==> config.mk <==
export PLATFORM = asap7
export DESIGN_NAME = div_iter
export DESIGN_NICKNAME = d
export VERILOG_FILES = /design/src/rtl/div_iter.sv
export SDC_FILE = /design/constraint.sdc
export NUM_CORES = 1
export LEC_CHECK = 0
export BUFFER_PORTS_ARGS = -buffer_cell BUFx2_ASAP7_75t_R
export CAP_MARGIN = 20
export CORE_UTILIZATION = 50
export CORNER = TC
export CTS_BUF_LIST = BUFx8_ASAP7_75t_R
export DETAILED_ROUTE_END_ITERATION = 12
export PLACE_DENSITY = 0.7
export SYNTH_ARGS = -nofsm -noshare
export SYNTH_HDL_FRONTEND = slang
export SYNTH_SLANG_ARGS = --single-unit
==> constraint.sdc <==
# times in ps, capacitances in fF
create_clock -name clk -period 570 [get_ports clk]
set_clock_uncertainty 10 [all_clocks]
set_input_delay 85.5 -clock clk [delete_from_list [all_inputs] [get_ports clk]]
set_output_delay 85.5 -clock clk [all_outputs]
set_load 1 [all_outputs]
==> src/rtl/div_iter.sv <==
// rtl/div_iter.sv - radix-2 restoring 32-bit divider, signed/unsigned; DIV_FASTPATH_EN shortcuts special cases
module div_iter #(
    parameter int W = 32
) (
    input  logic         clk,
    input  logic         rstn,
    input  logic         enable,
    input  logic         is_signed,
    input  logic [W-1:0] s,
    input  logic [W-1:0] t,
    output logic         busy,
    output logic         completed,
    output logic [W-1:0] q,
    output logic [W-1:0] r
);
    localparam int CW = $clog2(W);
    localparam logic [1:0] IDLE = 2'd0;
    localparam logic [1:0] CALC = 2'd1;
    localparam logic [1:0] FIX  = 2'd2;
    localparam logic [W-1:0] MIN_NEG = {1'b1, {(W-1){1'b0}}};
    localparam logic [W-1:0] ONE     = {{(W-1){1'b0}}, 1'b1};

    logic [1:0]    state;
    logic [CW-1:0] cnt;
    logic [W-1:0]  rem, quo, dvs, s_raw;
    logic          sign_q, sign_r, sp_dz, sp_ovf, sp_one;

    logic [W-1:0]  abs_s, abs_t;
    logic          dz, ovf, one;
    logic [W:0]    shifted;
    logic [W-1:0]  sub;
    logic          ge;

    always_comb begin
        abs_s   = (is_signed && s[W-1]) ? -s : s;
        abs_t   = (is_signed && t[W-1]) ? -t : t;
        dz      = (t == '0);
        ovf     = is_signed && (s == MIN_NEG) && (t == '1);
        one     = (t == ONE) && (!is_signed || !s[W-1]);
        shifted = {rem, quo[W-1]};
        ge      = (shifted >= {1'b0, dvs});
        // The true difference always fits W bits when ge holds, so modular W-bit subtraction suffices.
        sub     = shifted[W-1:0] - dvs;
    end

    always_ff @(posedge clk or negedge rstn) begin
        if (!rstn) begin
            state     <= IDLE;
            cnt       <= '0;
            rem       <= '0;
            quo       <= '0;
            dvs       <= '0;
            s_raw     <= '0;
            sign_q    <= 1'b0;
            sign_r    <= 1'b0;
            sp_dz     <= 1'b0;
            sp_ovf    <= 1'b0;
            sp_one    <= 1'b0;
            busy      <= 1'b0;
            completed <= 1'b0;
            q         <= '0;
            r         <= '0;
        end else begin
            case (state)
                IDLE: begin
                    completed <= 1'b0;
                    if (enable) begin
                        quo    <= abs_s;
                        dvs    <= abs_t;
                        s_raw  <= s;
                        sign_q <= is_signed & (s[W-1] ^ t[W-1]);
                        sign_r <= is_signed & s[W-1];
                        sp_dz  <= dz;
                        sp_ovf <= ovf;
                        sp_one <= one;
                        rem    <= '0;
                        cnt    <= '0;
                        busy   <= 1'b1;
`ifdef DIV_FASTPATH_EN
                        state  <= (dz || ovf || one) ? FIX : CALC;
`else
                        state  <= CALC;
`endif
                    end
                end
                CALC: begin
                    rem <= ge ? sub : shifted[W-1:0];
                    quo <= {quo[W-2:0], ge};
                    cnt <= cnt + 1'b1;
                    if (cnt == CW'(W - 1))
                        state <= FIX;
                end
                FIX: begin
                    // Special cases bypass sign correction: their results are fixed at launch.
                    if (sp_dz) begin
                        q <= '1;
                        r <= s_raw;
                    end else if (sp_ovf) begin
                        q <= MIN_NEG;
                        r <= '0;
                    end else if (sp_one) begin
                        q <= s_raw;
                        r <= '0;
                    end else begin
                        q <= sign_q ? -quo : quo;
                        r <= sign_r ? -rem : rem;
                    end
                    completed <= 1'b1;
                    busy      <= 1'b0;
                    state     <= IDLE;
                end
                default: state <= IDLE;
            endcase
        end
    end
endmodule

==> asap7_excerpts/config.mk <==
# Excerpt of asap7/config.mk
# A value set with ?= is a default, which the design's own settings replace.
export DONT_USE_CELLS          = *x1p*_ASAP7* *xp*_ASAP7*
export DONT_USE_CELLS          += SDF* ICG*
export MIN_ROUTING_LAYER       ?= M2
export MIN_CLK_ROUTING_LAYER   ?= M4
export MAX_ROUTING_LAYER       ?= M7
==> asap7_excerpts/tech.lef <==
# Excerpt of asap7/lef/asap7_tech_1x_201209.lef
LAYER M2
  TYPE ROUTING ;
  DIRECTION HORIZONTAL ;
  WIDTH 0.018 ;
  PITCH 0.045 0.036 ;
END M2
LAYER M3
  TYPE ROUTING ;
  DIRECTION VERTICAL ;
  PITCH 0.036 ;
  WIDTH 0.018 ;
END M3
LAYER M4
  TYPE ROUTING ;
  DIRECTION HORIZONTAL ;
  PITCH 0.048 ;
  WIDTH 0.024 ;
END M4
LAYER M5
  TYPE ROUTING ;
  DIRECTION VERTICAL ;
  PITCH 0.048 ;
  WIDTH 0.024 ;
END M5
LAYER M6
  TYPE ROUTING ;
  DIRECTION HORIZONTAL ;
  PITCH 0.064 ;
  WIDTH 0.032 ;
END M6
LAYER M7
  TYPE ROUTING ;
  DIRECTION VERTICAL ;
  PITCH 0.064 ;
  WIDTH 0.032 ;
  TYPE ROUTING ;
  DIRECTION VERTICAL ;
END M7
# Excerpt of asap7/lef/asap7sc7p5t_28_R_1x_220121a.lef
SITE asap7sc7p5t
  CLASS CORE ;
  SIZE 0.054 BY 0.270 ;
END asap7sc7p5t
==> asap7_excerpts/setRC.tcl <==
# Excerpt of asap7/setRC.tcl
# kohm/um and fF/um, for estimates until the routed wires are extracted.
set_layer_rc -layer M2 -resistance 4.62311E-02 -capacitance 1.84542E-01
set_layer_rc -layer M3 -resistance 3.63251E-02 -capacitance 1.53955E-01
set_layer_rc -layer M4 -resistance 2.03083E-02 -capacitance 1.89434E-01
set_layer_rc -layer M5 -resistance 1.93005E-02 -capacitance 1.71593E-01
set_layer_rc -layer M6 -resistance 1.18619E-02 -capacitance 1.76146E-01
set_layer_rc -layer M7 -resistance 1.25311E-02 -capacitance 1.47030E-01
set_wire_rc -signal -resistance 3.23151E-02 -capacitance 1.73323E-01
set_wire_rc -clock -resistance 5.13971E-02 -capacitance 1.44549E-01
==> asap7_excerpts/cells.lib <==
/* An excerpt, not the whole library; the values are those that the flow read. Cells: for some kinds
   of gate, the type with the most instances after synthesis (run 1). It also covers part of the
   worst setup path after layout (run 1). Some of that path's arcs have their delay table, in full.
   Of an arc's conditions, only those that set its delay on the path are kept. Units and nominal
   conditions, the same in each file, are given once. Other cells, attributes and tables are
   omitted. */
/* asap7/lib/NLDM/asap7sc7p5t_AO_RVT_TT_nldm_211120.lib.gz */
library (asap7sc7p5t_AO_RVT_TT_nldm_211120) {
  delay_model : table_lookup;
  capacitive_load_unit (1,ff);
  leakage_power_unit : "1pW";
  time_unit : "1ps";
  voltage_unit : "1V";
  input_threshold_pct_fall : 50;
  input_threshold_pct_rise : 50;
  nom_temperature : 25;
  nom_voltage : 0.7;
  output_threshold_pct_fall : 50;
  output_threshold_pct_rise : 50;
  slew_lower_threshold_pct_fall : 10;
  slew_lower_threshold_pct_rise : 10;
  slew_upper_threshold_pct_fall : 90;
  slew_upper_threshold_pct_rise : 90;
  operating_conditions (PVT_0P7V_25C) {
    process : 1;
    temperature : 25;
    voltage : 0.7;
  }
  lu_table_template (delay_template_7x7_x1) {
    variable_1 : input_net_transition;
    variable_2 : total_output_net_capacitance;
  }
  cell (AO21x1_ASAP7_75t_R) {
    area : 0.08748;
    leakage_power () {
      value : 121.333;
    }
    pin (Y) {
      direction : output;
      function : "(A1 * A2) + (B)";
      max_capacitance : 46.08;
    }
    pin (A1) {
      direction : input;
      capacitance : 0.556025;
    }
    pin (A2) {
      direction : input;
      capacitance : 0.57002;
    }
    pin (B) {
      direction : input;
      capacitance : 0.570737;
    }
  }
  cell (AO221x1_ASAP7_75t_R) {
    area : 0.1458;
    pin (Y) {
      direction : output;
      function : "(A1 * A2) + (B1 * B2) + (C)";
      max_capacitance : 46.08;
      timing () {
        related_pin : "B2";
        timing_sense : positive_unate;
        timing_type : combinational;
        when : "(A1 * !A2 * B1 * !C)";
        cell_fall (delay_template_7x7_x1) {
          index_1 ("5, 10, 20, 40, 80, 160, 320");
          index_2 ("0.72, 1.44, 2.88, 5.76, 11.52, 23.04, 46.08");
          values ( \
            "27.4815, 31.0842, 37.031, 47.3504, 66.5063, 103.988, 178.705", \
            "28.7274, 32.323, 38.2752, 48.5892, 67.7418, 105.237, 179.954", \
            "31.5795, 35.1808, 41.1322, 51.4441, 70.6053, 108.109, 182.826", \
            "37.4511, 41.0643, 47.0071, 57.3157, 76.4783, 113.978, 188.697", \
            "46.1815, 49.9456, 56.0255, 66.5687, 85.921, 123.458, 198.176", \
            "58.1104, 62.0602, 68.2256, 78.9749, 98.3479, 136.295, 211.041", \
            "74.079, 78.5137, 85.2404, 96.1473, 115.476, 153.167, 228.291" \
          );
        }
      }
    }
    pin (A1) {
      direction : input;
      capacitance : 0.47191;
    }
    pin (A2) {
      direction : input;
      capacitance : 0.437606;
    }
    pin (B1) {
      direction : input;
      capacitance : 0.517836;
    }
    pin (B2) {
      direction : input;
      capacitance : 0.484954;
    }
    pin (C) {
      direction : input;
      capacitance : 0.481658;
    }
  }
}
/* asap7/lib/NLDM/asap7sc7p5t_INVBUF_RVT_TT_nldm_220122.lib.gz */
library (asap7sc7p5t_INVBUF_RVT_TT_nldm_211120) {
  cell (INVx1_ASAP7_75t_R) {
    area : 0.04374;
    leakage_power () {
      value : 51.1588;
    }
    pin (Y) {
      direction : output;
      function : "!A";
      max_capacitance : 46.08;
    }
    pin (A) {
      direction : input;
      capacitance : 0.619928;
    }
  }
}
/* asap7/lib/NLDM/asap7sc7p5t_OA_RVT_TT_nldm_211120.lib.gz */
library (asap7sc7p5t_OA_RVT_TT_nldm_211120) {
  cell (OA21x2_ASAP7_75t_R) {
    area : 0.10206;
    leakage_power () {
      value : 177.822;
    }
    pin (Y) {
      direction : output;
      function : "(A1 * B) + (A2 * B)";
      max_capacitance : 92.16;
    }
    pin (A1) {
      direction : input;
      capacitance : 0.554684;
    }
    pin (A2) {
      direction : input;
      capacitance : 0.584891;
    }
    pin (B) {
      direction : input;
      capacitance : 0.572654;
    }
  }
}
/* asap7/lib/NLDM/asap7sc7p5t_SEQ_RVT_TT_nldm_220123.lib */
library (asap7sc7p5t_SEQ_RVT_TT_nldm_220123) {
  cell (DFFASRHQNx1_ASAP7_75t_R) {
    area : 0.37908;
    leakage_power () {
      value : 288.555;
    }
    pin (QN) {
      direction : output;
      function : "IQN";
      max_capacitance : 46.08;
    }
    pin (CLK) {
      direction : input;
      capacitance : 0.462899;
    }
    pin (D) {
      direction : input;
      capacitance : 0.561679;
    }
    pin (RESETN) {
      direction : input;
      capacitance : 0.73979;
    }
    pin (SETN) {
      direction : input;
      capacitance : 1.07945;
    }
    ff (IQN,IQNN) {
      clear : "!SETN";
      clocked_on : "CLK";
      next_state : "!D";
      preset : "!RESETN";
    }
  }
}
/* asap7/lib/NLDM/asap7sc7p5t_SIMPLE_RVT_TT_nldm_211120.lib.gz */
library (asap7sc7p5t_SIMPLE_RVT_TT_nldm_211120) {
  lu_table_template (delay_template_7x7_x1) {
    variable_1 : input_net_transition;
    variable_2 : total_output_net_capacitance;
  }
  cell (FAx1_ASAP7_75t_R) {
    area : 0.20412;
    pin (CON) {
      direction : output;
      function : "(!A * !B) + (!A * !CI) + (!B * !CI)";
      max_capacitance : 46.08;
      timing () {
        related_pin : "CI";
        timing_sense : negative_unate;
        timing_type : combinational;
        when : "(!A * B)";
        cell_rise (delay_template_7x7_x1) {
          index_1 ("5, 10, 20, 40, 80, 160, 320");
          index_2 ("0.72, 1.44, 2.88, 5.76, 11.52, 23.04, 46.08");
          values ( \
            "18.5292, 24.3588, 35.7799, 58.4032, 103.493, 193.529, 373.62", \
            "20.0723, 25.8776, 37.3081, 60.1437, 105.255, 195.299, 375.353", \
            "23.0903, 28.9828, 40.3977, 63.193, 108.287, 198.24, 378.392", \
            "29.4827, 35.5839, 47.0042, 69.6555, 114.823, 204.723, 384.704", \
            "38.4409, 46.6601, 60.2238, 83.0802, 127.573, 217.715, 398.184", \
            "50.8361, 61.5532, 79.7082, 108.747, 155.583, 244.996, 424.536", \
            "67.4513, 81.5754, 105.874, 144.815, 205.82, 300.854, 479.231" \
          );
        }
      }
    }
    pin (SN) {
      direction : output;
      function : "(A * B * !CI) + (A * !B * CI) + (!A * B * CI) + (!A * !B * !CI)";
      max_capacitance : 46.08;
    }
    pin (A) {
      direction : input;
      capacitance : 1.82696;
    }
    pin (B) {
      direction : input;
      capacitance : 1.99671;
    }
    pin (CI) {
      direction : input;
      capacitance : 1.49446;
    }
  }
  cell (NAND2x1_ASAP7_75t_R) {
    area : 0.08748;
    pin (Y) {
      direction : output;
      function : "(!A) + (!B)";
      max_capacitance : 46.08;
      timing () {
        related_pin : "B";
        timing_sense : negative_unate;
        timing_type : combinational;
        cell_fall (delay_template_7x7_x1) {
          index_1 ("5, 10, 20, 40, 80, 160, 320");
          index_2 ("0.72, 1.44, 2.88, 5.76, 11.52, 23.04, 46.08");
          values ( \
            "6.5223, 8.65977, 12.8212, 21.0656, 37.5115, 70.413, 136.198", \
            "8.14373, 10.2745, 14.4145, 22.6994, 39.1016, 72.107, 137.834", \
            "10.2158, 13.1088, 17.7457, 25.9856, 42.3784, 75.3163, 141.036", \
            "12.9037, 16.8992, 23.1671, 32.7547, 49.335, 82.1571, 147.899", \
            "15.9811, 21.3879, 30.0204, 43.0511, 62.8081, 95.4389, 161.352", \
            "19.2702, 26.6206, 38.4652, 56.308, 82.4591, 122.475, 188.335", \
            "21.6028, 31.7518, 47.6553, 72.2157, 108.6, 161.703, 241.635" \
          );
        }
      }
    }
    pin (A) {
      direction : input;
      capacitance : 0.990183;
    }
    pin (B) {
      direction : input;
      capacitance : 0.990331;
    }
  }
  cell (XNOR2x2_ASAP7_75t_R) {
    area : 0.16038;
    leakage_power () {
      value : 236.537;
    }
    pin (Y) {
      direction : output;
      function : "(A * B) + (!A * !B)";
      max_capacitance : 92.16;
    }
    pin (A) {
      direction : input;
      capacitance : 0.972655;
    }
    pin (B) {
      direction : input;
      capacitance : 0.940348;
    }
  }
}
-- Cells and area after synthesis (run 1), for the excerpt's cell types
- cells by type (cell type ; number ; area of all instances (µm²)):
    DFFASRHQNx1 ; 206 ; 78.090
    INVx1 ; 156 ; 6.823
    AO21x1 ; 133 ; 11.635
    OA21x2 ; 131 ; 13.370
    XNOR2x2 ; 123 ; 19.727
    NAND2x1 ; 90 ; 7.873
    AO221x1 ; 61 ; 8.894
    FAx1 ; 1 ; 0.204
    other types (28) ; 719 ; 74.635
    all cells ; 1620 ; 221.252

-- Cell delays on the worst setup path of the routed design (run 1)
Extracted parasitics: loads include the wires, and delays are computed at the effective capacitance, not at the whole load.
- kind: register -> register
- clock arrival at the launching flip-flop: 82.8 ps
- arcs (cell type ; arc ; edges ; wire delay to the input (ps) ; input transition (ps) ; load (fF) ; cell delay (ps)):
    DFFASRHQNx1 ; CLK to QN ; rise to fall ; 0.0 ; 15.0 ; 2.49 ; 68.0
    INVx1 ; A to Y ; fall to rise ; 0.2 ; 35.9 ; 2.75 ; 26.1
    NAND2x1 ; B to Y ; rise to fall ; 0.2 ; 32.3 ; 2.39 ; 19.0
    FAx1 ; CI to CON ; fall to rise ; 0.2 ; 24.1 ; 1.91 ; 34.1
    INVx1 ; A to Y ; rise to fall ; 0.1 ; 58.9 ; 1.06 ; 17.7
    MAJx2 ; C to Y ; fall to fall ; 0.1 ; 20.0 ; 2.40 ; 33.8
    AOI211x1 ; A2 to Y ; fall to rise ; 0.4 ; 16.6 ; 2.81 ; 28.0
    AOI211x1 ; C to Y ; rise to fall ; 0.4 ; 45.8 ; 0.65 ; 16.3
    OR4x1 ; B to Y ; fall to fall ; 0.0 ; 20.0 ; 1.69 ; 42.7
    AO221x1 ; B2 to Y ; fall to fall ; 0.2 ; 21.2 ; 5.54 ; 50.2
    AO32x1 ; A3 to Y ; fall to fall ; 1.1 ; 46.4 ; 1.14 ; 42.4
    XOR2x2 ; B to Y ; fall to rise ; 0.1 ; 14.9 ; 1.79 ; 36.8
    AND4x1 ; D to Y ; rise to rise ; 0.1 ; 15.0 ; 0.53 ; 30.1
    AO221x1 ; C to Y ; rise to rise ; 0.0 ; 15.1 ; 0.66 ; 20.9
- arrival time: 552.3 ps
- required time: 624.2 ps
- path slack: 71.9 ps

==> results.ini, run 1 <==
[clocking]
ctsHoldBuffers = 0
cts_buffers = 26
cts_tree = built
path_clk_slew_ps = 16
clock_sinks = 206
clockBufferDepth = 3
cts.repair.resized = 0
cts_root_buf = BUFx8
clock_latency_ps = 84
cts_setup_buffers = 0
h-tree-depth = 1

[grt]
grt_usage_pct = 11.8
grt_pass1_vias = 14867
grt_pass1_wl_um = 8060
grt_max_degree = 87
globalRouteOverflowTotal = 0

[power]
p_per_area_mw_per_mm2 = 13700
leakage_nw = 178
power.total_mw = 3.36
ir_drop_v = 0.00457

[worst_setup_path]
worstSetupPathType = reg2reg
crit_required_ps = 624
critPathArrivalTime_ps = 552
cp-start-kind = register
path_max_fanout = 6
worstRegToRegCells = 13
cp-end-kind = register

[routing]
drt-wirelength-per-cell_um = 2.54
drc = 0
viasPerCell = 7.93
routed_wl_um = 5280
drtIter0Drc = 492
first_pass_iters = 6
num_vias = 16466
drtAntennaViolNets = 0

[hold_path]
hold_class = in2async

[placement]
place_area_sq_um = 239
dp_hpwl_um = 3990
dp_slack_ps = 53.5
place_congestion = 0.599
numPortBuffers = 133
dp_cells = 2029

[floorplan]
fp.dieH_um = 23.0
die_x_um = 23.0
dieArea_sq_um = 531
rows = 77
core_sq_um = 437
pin_count = 134
initial_core_util_pct = 50.7

[yosys]
synth_seq_area_share_pct = 35.3
avgSynthCellArea_sq_um = 0.137
synth.cell_area_sq_um = 221
syn_inst = 1620
yosysWarnings = 1
yosys_register_bits = 206
yosys.cell_types.count = 36

[timing]
setup_viol = 0
fmax_ghz = 2.01
hold_viol = 0
setup_tns_ps = 0
min_period_over_period_pct = 87.4
min_period_ps = 498
relSlewSlack_pct = 15.2
slew_viol_final = 0
tightest_slew_ps = 271
rsz0062_at_grt = false
setup_ws_ps = 71.9

[cells_and_area]
layout-drive-gt1-share_pct = 39.2
nNetsFinal = 1973
finalNonFillerCells = 2076
syn_to_final_growth_pct = 11.1
antenna_cells = 0
fill_cells = 2355
stdcell_area_sq_um = 246

[status]
status = finished, final reports clean

[flow_run]
cap_violations = 0

-- registers in the layout, summed over array words and instances (netlist names), 2 cells and up --
name,count
dvs,32
q,32
quo,32
r,32
rem,32
s_raw,32
cnt,5
state,2
-- layout make-up --
| type | instances | area, sq um | area share [%] |
|---|---|---|---|
| Inverter | 156 | 6.84 | 2.78 |
| Tap cell | 154 | 4.49 | 1.83 |
| Clock inverter | 12 | 0.612 | 0.249 |
| Clock buffer | 34 | 5.95 | 2.42 |
| Sequential cell | 206 | 78.1 | 31.8 |
| Multi-Input combinational cell | 1146 | 128 | 52.2 |
| Timing Repair Buffer | 162 | 12.5 | 5.09 |
| Tie cell | 206 | 9.01 | 3.67 |
-- kinds of logic after synthesis --
kind of cell | share of synthesized area, %
other cells | 0.0198
buf+inv | 6.74
flops | 35.3
simple gates | 17.9
fa+ha+maj | 1.04
xor+xnor | 12.8
compound gates | 26.2
-- synth_stat cells --
| cell type | count | area (sq um) |
|---|---|---|
| MAJx2 | 16 | 2.10 |
| OAI21x1 | 44 | 5.13 |
| XNOR2x2 | 123 | 19.7 |
| OA31x2 | 1 | 0.219 |
| OA21x2 | 131 | 13.4 |
| AO22x1 | 4 | 0.525 |
| OA211x2 | 51 | 5.95 |
| AOI22x1 | 15 | 2.19 |
| AND3x1 | 40 | 3.50 |
| OA222x2 | 2 | 0.350 |
| AND2x2 | 123 | 10.8 |
| NAND3x1 | 4 | 0.642 |
| DFFASRHQNx1 | 206 | 78.1 |
| NOR2x1 | 22 | 1.92 |
| INVx1 | 156 | 6.82 |
| OR5x1 | 6 | 0.700 |
| AND5x1 | 11 | 1.28 |
| XOR2x2 | 53 | 8.50 |
| OR2x2 | 34 | 2.97 |
| OR3x1 | 65 | 5.69 |
| AND4x1 | 25 | 2.55 |
| NAND2x1 | 90 | 7.87 |
| BUFx2 | 111 | 8.09 |
| XNOR2x1 | 1 | 0.175 |
| AO21x1 | 133 | 11.6 |
| AO221x1 | 61 | 8.89 |
| AO222x2 | 1 | 0.175 |
| OA22x2 | 17 | 2.48 |
| AOI221x1 | 1 | 0.204 |
| OR4x1 | 16 | 1.63 |
| AOI21x1 | 13 | 1.52 |
| FAx1 | 1 | 0.204 |
| OAI22x1 | 3 | 0.437 |
| AO32x1 | 33 | 3.85 |
| AOI211x1 | 6 | 1.05 |
| TIEHIx1 | 1 | 0.0437 |
-- through the flow --
stage	util (%)	hold slack (ps)
2_1_floorplan	-	45.2
3_3_place_gp	54.7	47.9
3_5_place_dp	54.7	48.6
4_1_cts	56.2	3.49
5_1_grt	56.3	11.7
6_report	56.3	12.7
-- routing by layer --
layer	vias to the layer above	track usage (%)	wire length, um
M6	0	0	0
M1	6036	-	-
M7	-	0	0
M3	1045	25.7	2730
M5	2	1.91	115
M4	127	2.39	575
M2	9256	27.0	1850
-- worst paths after layout --
check                                 endpoint  slack [ps]          startpoint
min in group clk           dvs[31]$_DFFE_PN0P_          27               t[31]
max reg2reg                rem[18]$_DFFE_PN0P_          72  dvs[0]$_DFFE_PN0P_
min                           q[6]$_DFFE_PN0P_          13                rstn
max in group asynchronous    r[18]$_DFFE_PN0P_         381                rstn
max                        rem[18]$_DFFE_PN0P_          72  dvs[0]$_DFFE_PN0P_
min reg2reg                  q[10]$_DFFE_PN0P_          48   q[10]$_DFFE_PN0P_
-- cell usage in the layout (no fill, tap or decap), types with 6 or more instances in the layout --
cell type,n
TIEHIx1,206
OAI21x1,44
AND3x1,40
XNOR2x2,123
NOR2x1,22
AOI22x1,15
BUFx2,133
OA211x2,51
AO32x1,33
OA21x2,131
AO21x1,132
BUFx3,24
BUFx8,34
AND2x2,123
OR3x1,65
OR5x1,6
MAJx2,16
XOR2x2,53
OR2x2,34
AOI21x1,13
INVx1,164
AND4x1,25
OR4x1,16
AND5x1,11
NAND2x1,90
OA22x2,17
DFFASRHQNx1,206
AO221x1,61
AOI211x1,6
-- where the power goes --
part           switching [mW]  total [mW]  leakage [nW]  internal [mW]
registers               0.248       0.933          34.5          0.685
logic                   0.908        2.06           135           1.15
clock network           0.160       0.366          8.58          0.205
total                    1.32        3.36           178           2.04
-- critical path, cell delays in order, from the launching register on --
cell         delay [ps]
DFFASRHQNx1          68
INVx1                26
NAND2x1              19
FAx1                 34
INVx1                18
MAJx2                34
AOI211x1             28
AOI211x1             16
OR4x1                43
AO221x1              50
AO32x1               42
XOR2x2               37
AND4x1               30
AO221x1              21
(Power assumes the default switching activity.)
==> inputs of run 2 (changes only) <==
--- a/config.mk
+++ b/config.mk
@@ -12,6 +12,7 @@
 export CTS_BUF_LIST = BUFx8_ASAP7_75t_R
 export DETAILED_ROUTE_END_ITERATION = 12
 export PLACE_DENSITY = 0.7
+export RECOVER_POWER = 25
 export SYNTH_ARGS = -nofsm -noshare
 export SYNTH_HDL_FRONTEND = slang
 export SYNTH_SLANG_ARGS = --single-unit
==> run 2 against run 1 <==
  * The run now ends with max-slew violations unresolved
  * Register-to-register slack got worse by 2 ps
  * Worst hold slack better by 14 ps
  * Routed wire length shrank 0.15%
  * Combinational power about the same
  * Clock-buffer cell count unchanged
  * Worst setup slack lost 1.7 ps
  * Non-clock buffer count did not move
==> results.ini, run 2 (synthesis results as in run 1) <==
[grt]
grt_max_degree = 87  ; unchanged
grtUsagem3_pct = 25.7  ; unchanged
grt_pass1_wl_um = 8060  ; unchanged
top_usage_layer = M2
grt_util_m4_pct = 2.39  ; unchanged
grt_usage_pct = 11.8  ; unchanged
grt_pass1_vias = 14867  ; unchanged
globalRouteOverflowTotal = 0  ; unchanged
m2_usage_pct = 27.0  ; unchanged

[timing]
slew_viol_final = 87  ; +87
min_period_over_period_pct = 87.7  ; +0.29 points
setup_viol = 0  ; unchanged
min_period_ps = 500  ; +1.68 ps
relSlewSlack_pct = -25.8  ; -41 points
fmax_ghz = 2.00  ; -0.34%
hold_ws_ps = 26.7  ; +14.1 ps
setup_tns_ps = 0  ; unchanged
rsz0062_at_grt = false
hold_viol = 0  ; unchanged
tightest_slew_ps = 403  ; +131 ps

[routing]
drt-wirelength-per-cell_um = 2.54  ; -0.15%
routed_wl_um = 5270  ; -0.15%
drc = 0  ; unchanged
drtAntennaViolNets = 0  ; unchanged
viasPerCell = 7.91  ; -0.27%
drtIter0Drc = 441  ; -10%
first_pass_iters = 5  ; -1
num_vias = 16421  ; -0.27%

[hold_path]
hold_end = dvs[31]$_DFFE_PN0P_
holdCritStartpoint = t[31]
hold_class = in2reg
hold_path_depth = 3

[placement]
dp_hpwl_um = 3990  ; unchanged
place_congestion = 0.599  ; unchanged
numPortBuffers = 133  ; unchanged

[worst_setup_path]
critPathArrivalTime_ps = 554  ; about the same
path_max_fanout = 6  ; unchanged
r2r-start = dvs[0]$_DFFE_PN0P_
crit_required_ps = 624  ; about the same
cp_cell_sequence = INVx1 -> NAND2x1 -> FAx1 -> INVx1 -> MAJx2 -> AOI211x1 -> AOI211x1 -> OR4x1 -> AO221x1 -> AO32x1 -> XOR2x2 -> AND4x1 -> AO221x1
worstSetupPathType = reg2reg
cp.depth = 13  ; unchanged
max_stage_delay_ps = 68  ; about the same
cp-start-kind = register
reg2reg_slack_ps = 70  ; -2 ps
cp-end-kind = register
r2r_end = rem[18]$_DFFE_PN0P_
critPathTopFamily = compound AO/OA/AOI/OAI gates
cp_slowest_cell = DFFASRHQNx1
worstRegToRegCells = 13  ; unchanged
critPathBufInv = 2  ; unchanged

[cells_and_area]
fill_cells = 2359  ; +0.17%
nNetsFinal = 1973  ; unchanged
final_cell_mix = DFFASRHQNx1 (206), TIEHIx1 (206), INVx1 (164), BUFx2 (137), AO21x1 (132)
syn_to_final_growth_pct = 11.0  ; about the same
register_area_sq_um = 78.1  ; unchanged
layout-drive-gt1-share_pct = 39.2  ; unchanged
antenna_cells = 0  ; unchanged
multiInputGateArea_sq_um = 128  ; unchanged

[flow_run]
cap_violations = 0  ; unchanged

[clocking]
cts.repair.resized = 0  ; unchanged
clock_latency_ps = 84  ; about the same
clockBufferDepth = 3  ; unchanged
cts_root_buf = BUFx8
clock_sinks = 206  ; unchanged
cts_buffers = 26  ; unchanged
h-tree-depth = 1  ; unchanged
path_clk_slew_ps = 15  ; about the same
cts_tree = built

[status]
failed_checks = max-slew violations
status = finished, violations left

[power]
ir_drop_v = 0.00456  ; -0.20%
p_per_area_mw_per_mm2 = 13700  ; about the same
leakage_nw = 178  ; -0.18%

[floorplan]
core_sq_um = 437  ; unchanged
pin_count = 134  ; unchanged
initial_core_util_pct = 50.7  ; unchanged
die_x_um = 23.0  ; unchanged
dieArea_sq_um = 531  ; unchanged
rows = 77  ; unchanged
fp.dieH_um = 23.0  ; unchanged

==> run 2: changes by cell type in the layout (fill, tap and decap cells not counted) <==
cell / change
BUFx2: +4
BUFx3: -2
BUFx5: -1
BUFx6f: -1
==> run 2: how the worst max path moves through the flow <==
stage	from	end	slack, ps
finish	dvs[0]$_DFFE_PN0P_	rem[18]$_DFFE_PN0P_	70
global route	dvs[0]$_DFFE_PN0P_	rem[18]$_DFFE_PN0P_	57
CTS	dvs[0]$_DFFE_PN0P_	rem[18]$_DFFE_PN0P_	75
detailed placement	s[0]	quo[30]$_DFFE_PN0P_	53
global placement	s[0]	quo[30]$_DFFE_PN0P_	55
floorplan	s[3]	quo[30]$_DFFE_PN0P_	85
==> run 2: layout make-up <==
cell class              instances  share of cell area (%)
clock inverters                12                   0.249
tie cells                     206                    3.67
flip-flops and latches        206                    31.8
multi-input cells            1146                    52.2
well taps                     154                    1.83
inverters                     156                    2.78
clock buffers                  34                    2.42
repair buffers                162                    5.03
==> run 2: where the power goes <==
part	switching (mW)	internal [mW]
sequential	0.248	0.686
combinational	0.907	1.15
clock	0.160	0.205
total	1.32	2.04
==> run 2: timing repair <==
item                                   in CTS  in global routing
setup endpoints to repair                   0                  0
hold buffers                                0                  1
endpoints found under the hold margin       0                  6
setup buffers                               0                  0
==> run 2: tightest hold or removal path: cells and delay by family <==
family          cells  cell delay [ps]
buf+inv             1               22
simple gates        1               17
compound gates      1               10
==> run 2: per-stage QoR <==
step	instances	worst slack [ps]	power, mW	area [sq um]	utilization, %
finish	2076	70.2	3.36	246	56.2
floorplan	1825	85.2	2.71	230	-
global route	2076	57.2	3.47	246	56.2
detailed placement	2029	53.5	2.99	239	54.7
CTS	2075	74.8	3.35	246	56.2
global placement	2029	54.9	2.96	239	54.7
==> run 2: layer usage <==
layer	routed length [um]	vias up
M1	-	6036
M2	1840	9217
M3	2740	1049
M4	572	117
M5	113	2
M6	0	0
M7	0	-
==> inputs of run 3 (changes only) <==
--- a/config.mk
+++ b/config.mk
@@ -7,11 +7,14 @@
 export LEC_CHECK = 0
 export BUFFER_PORTS_ARGS = -buffer_cell BUFx2_ASAP7_75t_R
 export CAP_MARGIN = 20
+export CELL_PAD_IN_SITES_DETAIL_PLACEMENT = 0
+export CELL_PAD_IN_SITES_GLOBAL_PLACEMENT = 1
+export CORE_MARGIN = 1
 export CORE_UTILIZATION = 50
 export CORNER = TC
 export CTS_BUF_LIST = BUFx8_ASAP7_75t_R
 export DETAILED_ROUTE_END_ITERATION = 12
-export PLACE_DENSITY = 0.7
+export PLACE_DENSITY_LB_ADDON = 0.1
 export RECOVER_POWER = 25
 export SYNTH_ARGS = -nofsm -noshare
 export SYNTH_HDL_FRONTEND = slang
==> run 3 against run 2 <==
  * The run still ends with max-slew violations unresolved
  * Global-route usage increased by 0.41 points
  * Largest power group unchanged
  * Clock-buffer cell count increased by 1
  * Largest cell class unchanged
  * Sequential power about the same
  * Combinational power about the same
  * Critical path depth unchanged
  * Critical endpoint unchanged
  * Final cell count increased by 0.29%
  * Non-clock buffer count increased by 5
==> results.ini, run 3 (synthesis results as in run 1) <==
[power]
clockPowerShare_pct = 11.0  ; about the same
leakage_nw = 179  ; +0.43%
p_per_area_mw_per_mm2 = 13700  ; +0.20%
p_comb_share_pct = 61.3  ; about the same
seq_power_share_pct = 27.6  ; -0.2 points
swShare_pct = 39.2  ; about the same
p_int_mw = 2.05  ; +0.38%
ir_drop_v = 0.00354  ; -22%
switching_power_mw = 1.32  ; +0.45%

[cells_and_area]
fill_cells = 2454  ; +4.0%
final_cell_mix = DFFASRHQNx1 (206), TIEHIx1 (206), INVx1 (166), BUFx2 (136), AO21x1 (132)
nNetsFinal = 1979  ; +0.30%
syn_to_final_growth_pct = 11.2
layout-drive-gt1-share_pct = 39.3  ; +0.086 points
fin_util_pct = 56.3  ; +0.11 points
stdcell_area_sq_um = 246  ; +0.20%
antenna_cells = 0  ; unchanged
register_area_sq_um = 78.1  ; unchanged
multiInputGateArea_sq_um = 128  ; unchanged

[routing]
viasPerCell = 8.00  ; +1.1%
wl_m3_um = 2900  ; +5.9%
m4_wirelength_um = 481  ; -16%
drtAntennaViolNets = 0  ; unchanged
num_vias = 16652  ; +1.4%
routed_wl_um = 5510  ; +4.6%
first_pass_iters = 6  ; +1
drc = 0  ; unchanged
wl_m2_um = 2020  ; +9.4%
drt-wirelength-per-cell_um = 2.65  ; +4.3%
drtIter0Drc = 457  ; +3.6%

[timing]
hold_ws_ps = 26.7  ; -0.0362 ps
setup_tns_ps = 0  ; unchanged
relSlewSlack_pct = -38.1  ; -12 points
rsz0062_at_grt = false
slew_viol_final = 162  ; +86%
setup_viol = 0  ; unchanged
fmax_ghz = 1.98  ; -1.3%
min_period_over_period_pct = 88.8  ; +1.1 points
tightest_slew_ps = 442  ; +39.4 ps
hold_viol = 0  ; unchanged
min_period_ps = 506  ; +6.52 ps

[floorplan]
rows = 77  ; unchanged
fp.dieH_um = 23.0  ; unchanged
die_x_um = 23.0  ; unchanged
pin_count = 134  ; unchanged
dieArea_sq_um = 531  ; unchanged
initial_core_util_pct = 50.7  ; unchanged
core_sq_um = 437  ; unchanged

[clocking]
cts_root_buf = BUFx8
clock_latency_ps = 85  ; about the same
h-tree-depth = 1  ; unchanged
clockBufferDepth = 3  ; unchanged
clock_sinks = 206  ; unchanged
cts.repair.resized = 0  ; unchanged
cts_buffers = 27  ; +3.8%
cts_tree = built
path_clk_slew_ps = 16  ; about the same

[status]
failed_checks = max-slew violations
status = finished, violations left

[grt]
grt_usage_pct = 12.2  ; +0.41 points
grt_pass1_wl_um = 8220  ; +2.0%
grt_max_degree = 94  ; +8.0%
grt_pass1_vias = 14591  ; -1.9%
globalRouteOverflowTotal = 0  ; unchanged

[worst_setup_path]
critPathArrivalTime_ps = 560  ; +6 ps
cp-end-kind = register
worstRegToRegCells = 13  ; unchanged
worstSetupPathType = reg2reg
path_max_fanout = 6  ; unchanged
crit_required_ps = 624  ; about the same
cp-start-kind = register

[placement]
numPortBuffers = 133  ; unchanged
place_congestion = 0.596  ; -0.58%
place_area_sq_um = 239  ; +0.16%
dp_hpwl_um = 4170  ; +4.6%

[hold_path]
hold_path_depth = 2  ; -1
hold_class = in2reg

[flow_run]
cap_violations = 0  ; unchanged

## run 3: cell types whose count changed in the layout (fill, tap and decap cells not counted), sizes merged
cell	change
BUF	+6
## run 3: worst max-delay path: stages (launching register included)
cell and delay, ps:
DFFASRHQNx1 68, INVx1 26, NAND2x1 20, FAx1 33, INVx1 17, MAJx2 34
AOI211x1 30, AOI211x1 18, OR4x1 44, AO221x1 51, AO32x1 42, XOR2x2 37
AND4x1 30, AO221x1 21
## run 3: final timing paths
path | start | endpoint | slack [ps]
setup / recovery | dvs[0]$_DFFE_PN0P_ | rem[18]$_DFFE_PN0P_ | 64
hold / removal | s[31] | s_raw[31]$_DFFE_PN0P_ | 27
setup reg to reg | dvs[0]$_DFFE_PN0P_ | rem[18]$_DFFE_PN0P_ | 64
hold reg to reg | q[10]$_DFFE_PN0P_ | q[10]$_DFFE_PN0P_ | 48
max in group asynchronous | rstn | q[14]$_DFFE_PN0P_ | 160
min in group asynchronous | rstn | dvs[4]$_DFFE_PN0P_ | 63
## run 3: repair_timing
item                                   4_1_cts  5_1_grt
hold buffers                                 0        1
endpoints found under the hold margin        0        1
setup buffers                                0        0
## run 3: metal layers
metal | GRT usage, % | up-vias
M2 | 28.4 | 9540
M4 | 1.88 | 113
M3 | 26.8 | 949
M7 | 0 | -
M6 | 0 | 0
M1 | - | 6048
M5 | 1.87 | 2
## run 3: power groups by stage
stage / clock (mW) / combinational [mW] / sequential (mW)
floorplan: 0 / 1.86 / 0.846
global placement: 0 / 2.05 / 0.934
detailed placement: 0 / 2.06 / 0.937
CTS: 0.374 / 2.06 / 0.928
global route: 0.389 / 2.15 / 0.946
finish: 0.372 / 2.07 / 0.931
## run 3: final cells by class
type                       count  area share, %
sequential                   206           31.7
clock inverter                12          0.243
tap                          154           1.83
clock buffer                  35           2.49
timing repair buffer         167           5.16
multi-input combinational   1146           52.1
inverter                     156           2.78
tie                          206           3.66
## run 3: stage by stage
step                power, mW  instances  worst slack [ps]
floorplan                2.71       1825              85.2
global placement         2.98       2034              36.3
detailed placement       3.00       2034              34.7
CTS                      3.37       2081              67.4
global route             3.49       2082              52.2
finish                   3.37       2082              63.7
